===== src/rtl/jtkicker_objdraw_if.sv =====
// Bundle of signals around the Kicker sprite line drawer.
//   command side : draw, code, xpos, ysub, hflip, vflip, pal -> busy
//   ROM side     : rom_addr, rom_cs -> rom_data, rom_ok (jtframe_rom handshake)
//   buffer side  : buf_addr, buf_din, buf_we (object line-buffer write port)
// modport slave  : the drawer (jtkicker_objdraw)
// modport master : everything around it (scanner, ROM slot, line buffer)
interface jtkicker_objdraw_if #(
    parameter int PALW  = 4,
    parameter int CODEW = 10
);
    logic                 draw;
    logic [CODEW-1:0]     code;
    logic [7:0]           xpos;
    logic [3:0]           ysub;
    logic                 hflip;
    logic                 vflip;
    logic [PALW-1:0]      pal;
    logic                 busy;

    logic [CODEW+6:0]     rom_addr;
    logic                 rom_cs;
    logic [7:0]           rom_data;
    logic                 rom_ok;

    logic [7:0]           buf_addr;
    logic [PALW+3:0]      buf_din;
    logic                 buf_we;

    modport slave (
        input  draw, code, xpos, ysub, hflip, vflip, pal,
        output busy,
        output rom_addr, rom_cs,
        input  rom_data, rom_ok,
        output buf_addr, buf_din, buf_we
    );

    modport master (
        output draw, code, xpos, ysub, hflip, vflip, pal,
        input  busy,
        input  rom_addr, rom_cs,
        output rom_data, rom_ok,
        input  buf_addr, buf_din, buf_we
    );
endinterface


===== src/rtl/jtkicker_objdraw.sv =====
// Sprite line drawer: takes one sprite-row command, fetches the row's
// 8 ROM bytes (16 pixels at 4bpp) and writes the opaque pixels into the
// object line buffer.
// Ports:
//   clk    : video clock
//   rst_n  : asynchronous active-low reset
//   obj_if : command, ROM handshake and line-buffer write signals (slave side)
module jtkicker_objdraw #(
    parameter int PALW  = 4,
    parameter int CODEW = 10
) (
    input  logic              clk,
    input  logic              rst_n,
    jtkicker_objdraw_if.slave obj_if
);

    typedef enum logic [1:0] {IDLE, FETCH, DRAW0, DRAW1} state_t;

    state_t             state_q;
    logic [CODEW-1:0]   code_q;
    logic [3:0]         row_q;
    logic               hflip_q;
    logic [PALW-1:0]    pal_q;
    logic [2:0]         b_q;
    logic [7:0]         x_q;
    logic               settle_q;
    logic [3:0]         second_q;
    logic               busy_q;
    logic               rom_cs_q;
    logic [CODEW+6:0]   rom_addr_q;
    logic [7:0]         buf_addr_q;
    logic [PALW+3:0]    buf_din_q;
    logic               buf_we_q;

    logic [3:0]         cmd_row_d;
    logic [2:0]         cmd_idx_d;
    logic [2:0]         b_d;
    logic [2:0]         next_idx_d;
    logic [3:0]         first_nib_d;
    logic [3:0]         second_nib_d;

    always_comb begin
        cmd_row_d    = obj_if.vflip ? ~obj_if.ysub : obj_if.ysub;
        cmd_idx_d    = obj_if.hflip ? 3'd7 : 3'd0;
        b_d          = b_q + 3'd1;
        // 7-b on three bits is simply the bitwise inverse
        next_idx_d   = hflip_q ? ~b_d : b_d;
        // hflip mirrors the row, so the low nibble becomes the left pixel
        first_nib_d  = hflip_q ? obj_if.rom_data[3:0] : obj_if.rom_data[7:4];
        second_nib_d = hflip_q ? obj_if.rom_data[7:4] : obj_if.rom_data[3:0];
    end

    // The buffer outputs are loaded one cycle ahead of the state that owns
    // them, so the first pixel is on the bus while the FSM sits in DRAW0 and
    // the second while it sits in DRAW1.
    always_ff @(posedge clk or negedge rst_n) begin
        if (!rst_n) begin
            state_q    <= IDLE;
            code_q     <= '0;
            row_q      <= '0;
            hflip_q    <= 1'b0;
            pal_q      <= '0;
            b_q        <= '0;
            x_q        <= '0;
            settle_q   <= 1'b0;
            second_q   <= '0;
            busy_q     <= 1'b0;
            rom_cs_q   <= 1'b0;
            rom_addr_q <= '0;
            buf_addr_q <= '0;
            buf_din_q  <= '0;
            buf_we_q   <= 1'b0;
        end else begin
            case (state_q)
                IDLE: begin
                    buf_we_q <= 1'b0;
                    if (obj_if.draw) begin
                        code_q     <= obj_if.code;
                        row_q      <= cmd_row_d;
                        hflip_q    <= obj_if.hflip;
                        pal_q      <= obj_if.pal;
                        b_q        <= '0;
                        x_q        <= obj_if.xpos;
                        settle_q   <= 1'b1;
                        busy_q     <= 1'b1;
                        rom_cs_q   <= 1'b1;
                        rom_addr_q <= {obj_if.code, cmd_row_d, cmd_idx_d};
                        state_q    <= FETCH;
                    end
                end
                FETCH: begin
                    // The first FETCH cycle lets the ROM slot see the new
                    // address before rom_ok is trusted.
                    if (settle_q) begin
                        settle_q <= 1'b0;
                    end else if (obj_if.rom_ok) begin
                        rom_cs_q   <= 1'b0;
                        second_q   <= second_nib_d;
                        buf_addr_q <= x_q;
                        buf_din_q  <= {pal_q, first_nib_d};
                        buf_we_q   <= (first_nib_d != 4'd0);
                        x_q        <= x_q + 8'd1;
                        state_q    <= DRAW0;
                    end
                end
                DRAW0: begin
                    buf_addr_q <= x_q;
                    buf_din_q  <= {pal_q, second_q};
                    buf_we_q   <= (second_q != 4'd0);
                    x_q        <= x_q + 8'd1;
                    state_q    <= DRAW1;
                end
                DRAW1: begin
                    buf_we_q <= 1'b0;
                    if (b_q == 3'd7) begin
                        busy_q  <= 1'b0;
                        state_q <= IDLE;
                    end else begin
                        b_q        <= b_d;
                        settle_q   <= 1'b1;
                        rom_cs_q   <= 1'b1;
                        rom_addr_q <= {code_q, row_q, next_idx_d};
                        state_q    <= FETCH;
                    end
                end
                default: state_q <= IDLE;
            endcase
        end
    end

    assign obj_if.busy     = busy_q;
    assign obj_if.rom_cs   = rom_cs_q;
    assign obj_if.rom_addr = rom_addr_q;
    assign obj_if.buf_addr = buf_addr_q;
    assign obj_if.buf_din  = buf_din_q;
    assign obj_if.buf_we   = buf_we_q;

endmodule


===== src/flat_wrapper.sv =====
// flat-port wrapper written by rule: the top's interface ports become plain ports
module jtkicker_objdraw_flat 
#(
    parameter int PALW  = 4,
    parameter int CODEW = 10
)
  (clk, rst_n, obj_if_draw, obj_if_code, obj_if_xpos, obj_if_ysub, obj_if_hflip, obj_if_vflip, obj_if_pal, obj_if_busy, obj_if_rom_addr, obj_if_rom_cs, obj_if_rom_data, obj_if_rom_ok, obj_if_buf_addr, obj_if_buf_din, obj_if_buf_we);
  jtkicker_objdraw_if #(.PALW(PALW), .CODEW(CODEW)) obj_if_i ();
  input  logic clk;
  input  logic rst_n;
  input wire logic [$bits(obj_if_i.draw)-1:0] obj_if_draw;
  input wire logic [$bits(obj_if_i.code)-1:0] obj_if_code;
  input wire logic [$bits(obj_if_i.xpos)-1:0] obj_if_xpos;
  input wire logic [$bits(obj_if_i.ysub)-1:0] obj_if_ysub;
  input wire logic [$bits(obj_if_i.hflip)-1:0] obj_if_hflip;
  input wire logic [$bits(obj_if_i.vflip)-1:0] obj_if_vflip;
  input wire logic [$bits(obj_if_i.pal)-1:0] obj_if_pal;
  output wire logic [$bits(obj_if_i.busy)-1:0] obj_if_busy;
  output wire logic [$bits(obj_if_i.rom_addr)-1:0] obj_if_rom_addr;
  output wire logic [$bits(obj_if_i.rom_cs)-1:0] obj_if_rom_cs;
  input wire logic [$bits(obj_if_i.rom_data)-1:0] obj_if_rom_data;
  input wire logic [$bits(obj_if_i.rom_ok)-1:0] obj_if_rom_ok;
  output wire logic [$bits(obj_if_i.buf_addr)-1:0] obj_if_buf_addr;
  output wire logic [$bits(obj_if_i.buf_din)-1:0] obj_if_buf_din;
  output wire logic [$bits(obj_if_i.buf_we)-1:0] obj_if_buf_we;
  assign obj_if_i.draw = obj_if_draw;
  assign obj_if_i.code = obj_if_code;
  assign obj_if_i.xpos = obj_if_xpos;
  assign obj_if_i.ysub = obj_if_ysub;
  assign obj_if_i.hflip = obj_if_hflip;
  assign obj_if_i.vflip = obj_if_vflip;
  assign obj_if_i.pal = obj_if_pal;
  assign obj_if_busy = obj_if_i.busy;
  assign obj_if_rom_addr = obj_if_i.rom_addr;
  assign obj_if_rom_cs = obj_if_i.rom_cs;
  assign obj_if_i.rom_data = obj_if_rom_data;
  assign obj_if_i.rom_ok = obj_if_rom_ok;
  assign obj_if_buf_addr = obj_if_i.buf_addr;
  assign obj_if_buf_din = obj_if_i.buf_din;
  assign obj_if_buf_we = obj_if_i.buf_we;
  jtkicker_objdraw #(.PALW(PALW), .CODEW(CODEW)) u_core (.clk(clk), .rst_n(rst_n), .obj_if(obj_if_i));
endmodule

===== config.mk =====
export PLATFORM = ihp-sg13g2
export DESIGN_NAME = jtkicker_objdraw_flat
export DESIGN_NICKNAME = d
export VERILOG_FILES = /design/src/rtl/jtkicker_objdraw_if.sv /design/src/rtl/jtkicker_objdraw.sv /design/src/flat_wrapper.sv
export SDC_FILE = /design/constraint.sdc
export NUM_CORES = 1
export LEC_CHECK = 0
export BUFFER_PORTS_ARGS = -buffer_cell sg13g2_buf_1
export CORE_ASPECT_RATIO = 0.9
export CORE_MARGIN = 18
export CORE_UTILIZATION = 39
export DETAILED_ROUTE_END_ITERATION = 10
export SLEW_MARGIN = 20
export SYNTH_ARGS = -nofsm -noshare
export SYNTH_HDL_FRONTEND = slang
export SYNTH_SLANG_ARGS = --single-unit

===== constraint.sdc =====
create_clock -name clk -period 1 [get_ports clk]
set_input_delay 0.15 -clock clk [delete_from_list [all_inputs] [get_ports clk]]
set_output_delay 0.15 -clock clk [all_outputs]
set_load 0.005 [all_outputs]

==> impl_metrics.toml, run 1 <==
[status]
status = "finished with violations"
violations = "max-fanout violations"

[die]
nWellTaps = 0
die_h_um = 158
dieWidth_um = 172
start_util = 0.397
die-area_um2 = 27200
rows = 32
core_area_um2 = 16400
io_pins = 76

[route]
ant_nets = 0
vias = 2873
avgRoutedWirePerCell_um = 25.3
routed_wl_mm = 12.6
drt_iter0_drc = 127
dr.pass1.iters = 4
viasPerCell = 5.79
drc = 0

[timing]
rsz0062_at_grt = "true"
tightest_slew_ps = 229
fmax_mhz = 1020
clock_skew_ps = 3.14
slew_headroom = 0.909
maxSlewViolCount = 0
tns_ps = 0
fin_crit_sh = 0.978
hold_viol = 0
fin_crit_ps = 978
report.final.setup_viol = 0
drv_fanout = 1

[critical_path]
crit_family = "buffers and inverters"
path_class = "reg2reg"
slowest_delay_ps = 210
cp-end-kind = "register"
r2r_cells = 6
crit_path_start_kind = "register"
path_buf_inv = 2
crit_required_ps = 1210
cp_slowest_cell = "dfrbpq_2"
path_cells = "buf_8 -> xor2_1 -> buf_2 -> nand4_1 -> o21ai_1 -> a22oi_1"
cp.depth = 6
arrival_ps = 1190
cp_max_fo = 5

[global_route]
grt_pass1_wl_mm = 19.7
grt_max_degree = 17
track_usage = 0.0639
first_global_vias = 3065
antenna_found_initial = 0
globalRouteOverflowTotal = 0

[pwr]
powerDensity_nw_per_um2 = 1560
vdd_drop_max_mv = 19.0
power_leakage_nw = 571
p_total_mw = 12.6

[yosys]
syn-num-nets = 376
syn-cell-area_um2 = 6490
avgSynthCellArea_um2 = 19.3
synthDistinctLibCells = 32
ys_warn_count = 1
ys_seq_elements = 73
syn-instance-count = 336
ys_seq_area_frac = 0.551

[cells_and_area]
layout_commonest_cell = "buf_1"
regArea_um2 = 3580
utilization = 0.495
multi_input_area_um2 = 2600
area_growth_pct = 24.9
stdcell_count = 496
final_cell_mix = "111 x buf_1, 70 x dfrbpq_1, 43 x mux2_1"
nets = 531
fillers = 934
drive_gt1_frac = 0.139
fin_area_um2 = 8110
diodes = 0

[clock_network]
clock_sinks = 73
ctsLongestPathBuffers = 2
cts_buffers = 17
path_clk_slew_ps = 30
htree_levels = 4
clkLatencyLatePin_ps = 330
root_buffer = "buf_4"
cts_tree = "built"

[hold_path]
hp-class = "in2reg"
worstHoldPathCells = 2

[placement]
dp_cells = 455
io_buffers = 75
placed_area_um2 = 7410
place_congestion = 0.514
dp_hpwl_mm = 9.60

[flow_run]
max-cap-violations = 0
==> power by group <==
group / total [mW] / switching (mW) / internal [mW]
logic: 4.13 / 1.89 / 2.24
clock network: 2.04 / 0.812 / 1.23
registers: 6.45 / 0.556 / 5.89
total: 12.6 / 3.26 / 9.36
==> metal layers <==
metal	vias up	GRT usage	wire length, um
Metal1	1543	-	-
Metal2	1296	0.155	6870
Metal3	34	0.105	5560
Metal4	0	0	131
Metal5	-	0	0
==> synth_stat cells <==
library cell / instances / area share
buf_8: 2 / 0.0073
xor2_1: 1 / 0.0022
and3_1: 2 / 0.0039
a22oi_1: 8 / 0.013
nor2_1: 15 / 0.017
nor2b_2: 1 / 0.0020
xnor2_1: 9 / 0.020
nand2b_1: 3 / 0.0042
and2_1: 13 / 0.018
buf_4: 1 / 0.0022
buf_2: 8 / 0.011
nand2_1: 27 / 0.030
o21ai_1: 41 / 0.057
nor4_1: 2 / 0.0034
nand4_1: 3 / 0.0050
a21o_1: 8 / 0.016
buf_1: 8 / 0.0089
buf_16: 2 / 0.014
a21oi_1: 28 / 0.039
dfrbpq_1: 73 / 0.55
mux2_1: 43 / 0.12
a221oi_1: 2 / 0.0045
nor2_2: 2 / 0.0034
nand2b_2: 2 / 0.0045
or3_1: 2 / 0.0039
inv_1: 8 / 0.0067
inv_2: 1 / 0.0011
or2_1: 4 / 0.0056
and4_1: 1 / 0.0022
nor3_1: 4 / 0.0056
nor2b_1: 7 / 0.0098
nand3_1: 5 / 0.0070
==> repair_timing <==
action | 4_1_cts | 5_1_grt
resized for setup | 5 | 17
setup endpoints to repair | 23 | 41
hold buffers | 2 | 6
pin swaps | 1 | 7
setup buffers | 3 | 6
hold endpoints to repair | 2 | 6
==> flip-flops by register name, indices dropped and copies added, names as in the netlist, 3 cells and up <==
name / count
u_core.obj_if.buf_addr: 8
u_core.row_q: 4
u_core.second_q: 4
u_core.code_q: 10
u_core.x_q: 8
u_core.pal_q: 4
u_core.obj_if.buf_din: 8
u_core.obj_if.rom_addr: 17
u_core.b_q: 3
==> per-stage QoR <==
stage	hold WS [ps]	worst slack (ps)
floorplan	247	6.07
global placement	273	-24.1
detailed placement	279	-52.4
finish	26.7	22.1
CTS	1.89	8.54
global route	0.419	-51.9
==> path summary, 6_finish.rpt <==
| path | from | end | slack, ps |
|---|---|---|---|
| max | u_core.state_q[0]$_DFFE_PN0P_ | u_core.x_q[4]$_DFFE_PN0P_ | 20 |
| min | obj_if_code[1] | u_core.code_q[1]$_DFFE_PN0P_ | 30 |
| max reg2reg | u_core.state_q[0]$_DFFE_PN0P_ | u_core.x_q[4]$_DFFE_PN0P_ | 20 |
| min reg2reg | u_core.obj_if.rom_addr[12]$_DFFE_PN0P_ | u_core.obj_if.rom_addr[12]$_DFFE_PN0P_ | 290 |
| max in group asynchronous | rst_n | u_core.second_q[0]$_DFFE_PN0P_ | 520 |
| min in group asynchronous | rst_n | u_core.code_q[3]$_DFFE_PN0P_ | 140 |
==> layout make-up <==
type                            count  area share
Sequential cell                    73       0.442
Inverter                            9     0.00627
Clock buffer                       17      0.0483
Multi-Input combinational cell    233       0.321
Timing Repair Buffer              157       0.178
Clock inverter                      7     0.00470
==> kinds of logic after synthesis <==
kind of cell	synth area share
and+or+nand+nor	0.125
AOI/OAI and AO/OA	0.130
DFF	0.551
muxes	0.120
buffers and inverters	0.0514
xor gates and xnor gates	0.0224
No activity file was read; power rests on OpenSTA's default activity.
==> run 2, diff against run 1 <==
clock period = 1.3 ns   (was 1 ns; I/O delays follow)
==> run 2 against run 1 <==
  * The flow still finishes with violations (max-fanout violations)
  * Hold slack better by 24 ps
  * Die area stayed put
  * Non-clock buffer count shrank 29
  * Sequential share of layout area grew 2.6 points
  * Fmax fell by 17%
  * Register-to-register slack improved by 90 ps
  * Worst setup slack gained 93 ps
  * First-iteration DRC count up 9.4%
  * Core utilization fell by 2.8 points
  * Global-route usage is 0.22 points lower
  * Combinational power is 34% lower
  * Count of clock-buffer cells in the layout is the same
==> impl_metrics.toml, run 2 (synthesized netlist as in run 1, its figures left out) <==
[timing]
drv_fanout = 1
tns_ps = 0
tightest_slew_ps = 264
rsz0062_at_grt = "false"
fin_crit_ps = 1190
fin_crit_sh = 0.912
clock_skew_ps = 3.85
report.final.setup_viol = 0
fin_hold_ws_ps = 50.8
slew_headroom = 0.895
hold_viol = 0
fmax_mhz = 844
maxSlewViolCount = 0

[cells_and_area]
fillers = 964
final_cell_mix = "119 x buf_1, 72 x dfrbpq_1, 43 x mux2_1"
nets = 502
diodes = 0
largest_reg_flops = 17
layout_commonest_cell = "buf_1"
drive_gt1_frac = 0.0707
area_growth_pct = 17.8

[route]
drc = 0
viasPerCell = 5.87
drt_iter0_drc = 139
avgRoutedWirePerCell_um = 25.7
ant_nets = 0
dr.pass1.iters = 4
vias = 2742
routed_wl_mm = 12.0

[critical_path]
cp_slowest_cell = "dfrbpq_2"
crit_path_start_kind = "register"
crit_required_ps = 1500
path_common_cell = "buf_1"
path_cells = "buf_1 -> inv_2 -> a22oi_1 -> buf_1 -> buf_1 -> nand2_1 -> o21ai_1"
cp-end-kind = "register"
path_class = "reg2reg"
cp_max_fo = 8
slowest_delay_ps = 230
arrival_ps = 1390

[status]
violations = "max-fanout violations"
status = "finished with violations"

[clock_network]
path_clk_slew_ps = 30
cts_buffers = 17
ctsLongestPathBuffers = 2
ctsHoldBuffers = 0
cts_tree = "built"
clock_sinks = 73
clkLatencyLatePin_ps = 330
htree_levels = 4
root_buffer = "buf_4"

[placement]
place_congestion = 0.510
dp_hpwl_mm = 9.37
io_buffers = 75

[die]
die-area_um2 = 27200
dieWidth_um = 172
nWellTaps = 0
io_pins = 76
core_area_um2 = 16400
rows = 32
start_util = 0.397
die_h_um = 158

[flow_run]
max-cap-violations = 0

[pwr]
powerDensity_nw_per_um2 = 1210
p_total_mw = 9.27
power_leakage_nw = 588
vdd_drop_max_mv = 11.5

[global_route]
first_global_vias = 2921
globalRouteOverflowTotal = 0
antenna_found_initial = 0
track_usage = 0.0616
grt_pass1_wl_mm = 19.0
grt_max_degree = 17

[hold_path]
hp-class = "in2reg"
[run 2: worst paths after layout]
kind                                                   startpoint                                     end  slack (ps)  cells past startpoint
setup / recovery                    u_core.state_q[0]$_DFFE_PN0P_  u_core.obj_if.rom_addr[14]$_DFFE_PN0P_         110                      7
hold / removal                                      obj_if_pal[1]             u_core.pal_q[1]$_DFFE_PN0P_          50                      2
setup reg to reg                    u_core.state_q[0]$_DFFE_PN0P_  u_core.obj_if.rom_addr[14]$_DFFE_PN0P_         110                      7
hold reg to reg            u_core.obj_if.rom_addr[11]$_DFFE_PN0P_  u_core.obj_if.rom_addr[11]$_DFFE_PN0P_         290                      2
max in group asynchronous                                   rst_n            u_core.code_q[4]$_DFFE_PN0P_         750                      3
min in group asynchronous                                   rst_n  u_core.obj_if.rom_addr[13]$_DFFE_PN0P_         200                      1
[run 2: what timing repair did]
action	4_1_cts	5_1_grt
setup endpoints to repair	0	12
gates resized for setup	0	1
endpoints found under the hold margin	0	0
setup buffers	0	5
[run 2: layout make-up]
type,count,area (um2),share of cell area
Timing Repair Buffer,128,1010,0.132
Multi-Input combinational cell,233,2580,0.338
Inverter,9,50.8,0.00664
Sequential cell,73,3580,0.468
Clock inverter,7,38.1,0.00498
Clock buffer,17,392,0.0512
[run 2: per-stage QoR]
step,util,setup slack (ps),instance area [um2],cells
after CTS,0.465,46.3,7610,462
after global placement,0.439,117,7180,438
final,0.467,115,7650,467
after global routing,0.467,18.0,7650,467
after floorplan,-,306,6490,336
after detailed placement,0.439,57.5,7180,438
[run 2: power by group]
part	switching (mW)	internal, mW	total (mW)
Combinational	1.31	1.40	2.71
Clock	0.605	0.942	1.55
Sequential	0.479	4.53	5.01
Total	2.40	6.87	9.27
[run 2: layer usage]
layer,wire length [um],GRT usage,vias to the layer above
Metal5,0,0,-
Metal4,210,0.000965,0
Metal3,5530,0.104,45
Metal2,6260,0.145,1208
Metal1,-,-,1489
[run 2: critical path: cells and delay by family (launching register included)]
kind	cells	cell delay (ps)
AOI/OAI and AO/OA	2	210
buffers and inverters	4	520
and+or+nand+nor	1	90
DFF	1	230
